File: config.mk
export PLATFORM = asap7
export DESIGN_NAME = nrzi_tx
export DESIGN_NICKNAME = d
export VERILOG_FILES = /design/src/rtl/nrzi_tx.sv
export SDC_FILE = /design/constraint.sdc
export NUM_CORES = 1
export LEC_CHECK = 0
export ABC_AREA = 0
export CORE_UTILIZATION = 45
export CORNER = TC
export DETAILED_ROUTE_END_ITERATION = 10
export DONT_BUFFER_PORTS = 1
export HOLD_SLACK_MARGIN = 8.0
export SYNTH_ARGS = -nofsm -noshare
export SYNTH_HDL_FRONTEND = slang
export SYNTH_SLANG_ARGS = --single-unit
File: constraint.sdc
# times in ps, capacitances in fF
create_clock -name clk -period 770 [get_ports clk]
set_clock_uncertainty 15 [all_clocks]
set_input_delay 77 -clock clk [delete_from_list [all_inputs] [get_ports clk]]
set_output_delay 77 -clock clk [all_outputs]
set_load 5 [all_outputs]
File: src/rtl/nrzi_tx.sv
// nrzi_tx -- parallel-to-serial NRZI line encoder.
//
// Accepts bytes over a valid/ready handshake into a one-entry holding buffer,
// serializes them LSB first, and NRZI-encodes each bit: a 0 bit toggles the
// line, a 1 bit holds it. Each bit lasts CLKS_PER_BIT clk cycles. A byte
// waiting in the buffer is loaded at the end of the previous byte's last bit,
// so streamed bytes are sent back to back without gap cycles.
//
// Build option: define NRZI_TX_STUFF_EN to insert one stuffed 0 bit after
// every run of six consecutive data 1 bits. The run is counted across byte
// boundaries. Without the macro, every byte takes exactly 8 bit periods.
//
// Parameters:
//   CLKS_PER_BIT  clk cycles per serial bit period (>= 1)
//   IDLE_LEVEL    line_out level after reset
//
// Ports:
//   clk       system clock
//   rst       asynchronous active-high reset
//   tx_data   byte to transmit
//   tx_valid  tx_data is valid
//   tx_ready  holding buffer is empty and can accept a byte
//   line_out  NRZI-encoded serial line
//   line_oe   high while bits are being driven
//   busy      a byte is in the shifter or the buffer, or a stuff bit is pending
module nrzi_tx #(
  parameter int unsigned CLKS_PER_BIT = 4,
  parameter logic        IDLE_LEVEL   = 1'b1
) (
  input  logic       clk,
  input  logic       rst,
  input  logic [7:0] tx_data,
  input  logic       tx_valid,
  output logic       tx_ready,
  output logic       line_out,
  output logic       line_oe,
  output logic       busy
);

  localparam int unsigned TW = (CLKS_PER_BIT > 1) ? $clog2(CLKS_PER_BIT) : 1;
  localparam logic [TW-1:0] T_LAST = TW'(CLKS_PER_BIT - 1);

`ifdef NRZI_TX_STUFF_EN
  typedef enum logic [1:0] {IDLE, SEND, STUFF} state_t;
`else
  typedef enum logic {IDLE, SEND} state_t;
`endif

  state_t          state_q, state_d;
  logic [7:0]      buf_q, buf_d;
  logic            buf_full_q, buf_full_d;
  // Bit 0 goes straight from the buffer to the line at load time, so the
  // shifter only keeps the remaining seven bits.
  logic [6:0]      shift_q, shift_d;
  logic [2:0]      idx_q, idx_d;
  logic [TW-1:0]   timer_q, timer_d;
  logic            line_q, line_d;
  logic            oe_q, oe_d;
`ifdef NRZI_TX_STUFF_EN
  logic [2:0]      ones_q, ones_d;
  logic            stuff_go;
`endif

  logic bit_end, boundary, load, advance, start, go_idle, nbit;

  // State register
  always_ff @(posedge clk or posedge rst) begin
    if (rst) begin
      state_q    <= IDLE;
      buf_q      <= '0;
      buf_full_q <= 1'b0;
      shift_q    <= '0;
      idx_q      <= '0;
      timer_q    <= '0;
      line_q     <= IDLE_LEVEL;
      oe_q       <= 1'b0;
`ifdef NRZI_TX_STUFF_EN
      ones_q     <= '0;
`endif
    end else begin
      state_q    <= state_d;
      buf_q      <= buf_d;
      buf_full_q <= buf_full_d;
      shift_q    <= shift_d;
      idx_q      <= idx_d;
      timer_q    <= timer_d;
      line_q     <= line_d;
      oe_q       <= oe_d;
`ifdef NRZI_TX_STUFF_EN
      ones_q     <= ones_d;
`endif
    end
  end

  // Next-state and datapath
  always_comb begin
    state_d    = state_q;
    buf_d      = buf_q;
    buf_full_d = buf_full_q;
    shift_d    = shift_q;
    idx_d      = idx_q;
    timer_d    = timer_q;
    line_d     = line_q;
    oe_d       = oe_q;
`ifdef NRZI_TX_STUFF_EN
    ones_d     = ones_q;
    stuff_go   = 1'b0;
`endif
    boundary   = 1'b0;
    load       = 1'b0;
    advance    = 1'b0;
    start      = 1'b0;
    go_idle    = 1'b0;
    nbit       = 1'b0;

    bit_end = (timer_q == T_LAST);

    if (state_q != IDLE) begin
      timer_d = bit_end ? '0 : timer_q + TW'(1);
    end

    case (state_q)
      IDLE: load = buf_full_q;
      SEND: begin
        if (bit_end) begin
          boundary = 1'b1;
`ifdef NRZI_TX_STUFF_EN
          if (ones_q == 3'd6) begin
            stuff_go = 1'b1;
            boundary = 1'b0;
          end
`endif
        end
      end
`ifdef NRZI_TX_STUFF_EN
      STUFF: boundary = bit_end;
`endif
      default: ;
    endcase

    // End of a data or stuff bit period: next bit, next byte, or idle.
    if (boundary) begin
      if (idx_q != 3'd7) begin
        advance = 1'b1;
      end else if (buf_full_q) begin
        load = 1'b1;
      end else begin
        go_idle = 1'b1;
      end
    end

    if (load) begin
      shift_d    = buf_q[7:1];
      idx_d      = '0;
      nbit       = buf_q[0];
      buf_full_d = 1'b0;
      start      = 1'b1;
    end else if (advance) begin
      shift_d = {1'b0, shift_q[6:1]};
      idx_d   = idx_q + 3'd1;
      nbit    = shift_q[0];
      start   = 1'b1;
    end

    if (start) begin
      state_d = SEND;
      timer_d = '0;
      oe_d    = 1'b1;
      line_d  = nbit ? line_q : ~line_q;
`ifdef NRZI_TX_STUFF_EN
      ones_d  = nbit ? ones_q + 3'd1 : '0;
`endif
    end

`ifdef NRZI_TX_STUFF_EN
    if (stuff_go) begin
      state_d = STUFF;
      timer_d = '0;
      line_d  = ~line_q;
      ones_d  = '0;
    end
`endif

    if (go_idle) begin
      state_d = IDLE;
      timer_d = '0;
      oe_d    = 1'b0;
`ifdef NRZI_TX_STUFF_EN
      ones_d  = '0;
`endif
    end

    if (tx_valid && !buf_full_q) begin
      buf_d      = tx_data;
      buf_full_d = 1'b1;
    end
  end

  // Outputs
  always_comb begin
    tx_ready = ~buf_full_q;
    busy     = (state_q != IDLE) | buf_full_q;
    line_out = line_q;
    line_oe  = oe_q;
  end

endmodule

==> flow_summary.toml <==
[cells_and_area]
fin_nets = 136
syn2layout_area_growth_pct = 18.64
n_fill_cell = 180
n_antenna_cell = 0
final_cell_mix = "23 x DFFASRHQNx1, 23 x TIEHIx1, 14 x INVx1"
drive_gt1_frac = 0.2742

[drt]
drc = 0
firstDrtPassIters = 4
vias_per_cell = 5.596
ant_nets = 0
vias = 929
routed_wl_um = 232
dr.first_iter.drc_count = 26
wire_per_inst_um = 1.398

[min_path]
min_delay_worst_endpoint = "buf_q[0]$_DFFE_PP0P_"
min_from = "tx_data[0]"
holdPathStages = 1
min_path_type = "primary input to flop"

[timing]
rsz0062_at_grt = "false"
tightest_slew_ps = 192.0
setup_violations = 0
fin_tns_setup_ps = 0
final_hold_viol_count = 0
fmax_mhz = 3080
min_period_ps = 324.7
max-slew-margin-rel = 0.4000
setup_ws_ps = 445.3
fin_crit_sh = 0.4217
final_max_slew_viol_count = 0

[floorplan]
design.die.area_um2 = 62.13
pin_count = 15
die_h_um = 7.882
die_w_um = 7.882
start_util = 0.4709
rows = 21
coreArea_um2 = 33.07

[worst_setup_path]
slowest_stage = "DFFASRHQNx1"
crit_family = "flip-flops"
r2r_setup_slack_ps = 509
regToRegStartpoint = "idx_q[0]$_DFFE_PP0P_"
cpPeakStageDelay_ps = 118
critical_path.cell_chain = "NAND2x1"
setup.worst_path.end_class = "output pin"
worstRegToRegCells = 4
worst-path-max-fanout = 9
path_class = "flop to output pin"
crit_arrival_ps = 233
worstSetupStartpointType = "flop"
rr_endpoint = "line_out$_DFFE_PP1P_"
crit_buf_inv = 0
cp.required_ps = 678

[power_and_ir_drop]
leakagePower_nw = 10.93
powerDensity_nw_per_um2 = 7712
p_total_mw = 0.1425
vdd_ir_drop_max_mv = 3.743

[global_routing]
grtUsageTotal = 0.05038
grt_max_degree = 24
grt_pass1_wl_um = 383
grt_pass1_vias = 856
overflow = 0

[clock_tree]
htree_levels = 1
cts_inserted_buffers = 3
cts_tree = "done"
clock_latency_ps = 48
cts_setup_buffers = 0
clockBufferDepth = 2
cts-root-buf = "BUFx2"
clkSinkCount = 23
clkTransAtPathRegs_ps = 37
post_cts_resized = 0

[yosys]
synth_warnings = 1
synthCells = 94
yosysSeqAreaShare = 0.5599
synth.distinct_cells = 25
ys_ff_latch = 23
syn_avg_cell_area_um2 = 0.1656
syn_area_um2 = 15.57

[placement]
dp_hpwl_um = 176.6
port_buffers = 0
dp_slack_ps = 504.3
gp_congestion = 0.4805

[outcome]
status = "complete, no violations"

[job]
cap_viol_max_count = 0
==> cells in the mapped netlist <==
cell type / instances / area, um2
AO222x2: 5 / 0.8748
OA21x2: 8 / 0.8165
AND3x2: 1 / 0.1021
INVx3: 1 / 0.07290
TIEHIx1: 1 / 0.04374
DFFASRHQNx1: 23 / 8.719
AO21x1: 3 / 0.2624
OAI21x1: 5 / 0.5832
INVx1: 14 / 0.6124
AO32x1: 1 / 0.1166
AOI21x1: 2 / 0.2333
XNOR2x2: 2 / 0.3208
AO21x2: 2 / 0.2041
OR3x1: 4 / 0.3499
NAND2x1: 10 / 0.8748
OR5x1: 1 / 0.1166
BUFx2: 2 / 0.1458
XNOR2x1: 1 / 0.1750
AND3x1: 1 / 0.08748
OAI22x1: 1 / 0.1458
NOR2x2: 1 / 0.1458
NOR3x1: 1 / 0.1604
AND2x2: 1 / 0.08748
OR2x2: 2 / 0.1750
NAND2x2: 1 / 0.1458
==> registers in the layout (all words and copies together), names as in the netlist <==
signal and count:
buf_q 8, timer_q 2, line_out 1, line_oe 1, buf_full_q 1, shift_q 7
idx_q 3
==> where the power goes <==
group          switching [mW]  leakage [nW]  internal [mW]
logic                  0.0228          6.35         0.0275
clock network          0.0104         0.512        0.00947
registers              0.0161          4.06         0.0561
total                  0.0494          10.9         0.0931
==> metal layers <==
| metal | GRT usage | wire, um | part of all wire | up-vias |
|---|---|---|---|---|
| M6 | 0 | 0 | 0 | 0 |
| M3 | 0.08723 | 103 | 0.44 | 36 |
| M5 | 0.02017 | 7 | 0.030 | 0 |
| M4 | 0.02083 | 18 | 0.078 | 9 |
| M1 | - | - | - | 354 |
| M7 | 0 | 0 | 0 | - |
| M2 | 0.1231 | 104 | 0.45 | 530 |
==> worst max path at each step <==
| stage | from | to | depth (start not counted) |
|---|---|---|---|
| floorplan | buf_full_q$_DFFE_PP0P_ | busy | 2 |
| global placement | buf_full_q$_DFFE_PP0P_ | busy | 1 |
| detailed placement | buf_full_q$_DFFE_PP0P_ | busy | 1 |
| CTS | buf_full_q$_DFFE_PP0P_ | busy | 1 |
| global route | buf_full_q$_DFFE_PP0P_ | busy | 1 |
| finish | buf_full_q$_DFFE_PP0P_ | busy | 1 |
==> final cells by class <==
| cell class | instances | area (um2) | area share |
|---|---|---|---|
| tie cells | 23 | 1.006 | 0.05446 |
| inverters | 15 | 0.6853 | 0.03710 |
| flip-flops and latches | 23 | 8.719 | 0.4720 |
| well taps | 42 | 1.225 | 0.06630 |
| clock buffers | 4 | 0.4228 | 0.02289 |
| repair buffers | 6 | 0.4374 | 0.02368 |
| multi-input cells | 53 | 5.978 | 0.3236 |
==> per-stage QoR <==
stage | utilization | hold slack, ps | cell area (um2) | instances
floorplan | - | 41.79 | 16.53 | 116
global placement | 0.5326 | 43.27 | 17.61 | 156
detailed placement | 0.5326 | 44.04 | 17.61 | 156
CTS | 0.5454 | 10.34 | 18.04 | 160
global route | 0.5586 | 8.118 | 18.47 | 166
finish | 0.5586 | 12.44 | 18.47 | 166
==> timing repair <==
item,4_1_cts,5_1_grt
hold buffers,0,6
endpoints found under the setup margin,0,0
hold endpoints to repair,0,6
==> cell families after synthesis <==
kind of cell / count (synthesis) / synth area share
AO/OA/AOI/OAI: 27 / 0.2079
flip-flops: 23 / 0.5599
AND/OR/NAND/NOR: 23 / 0.1442
buffers and inverters: 17 / 0.05337
XOR/XNOR: 3 / 0.03184
other: 1 / 0.002809
(Power assumes the default switching activity.)
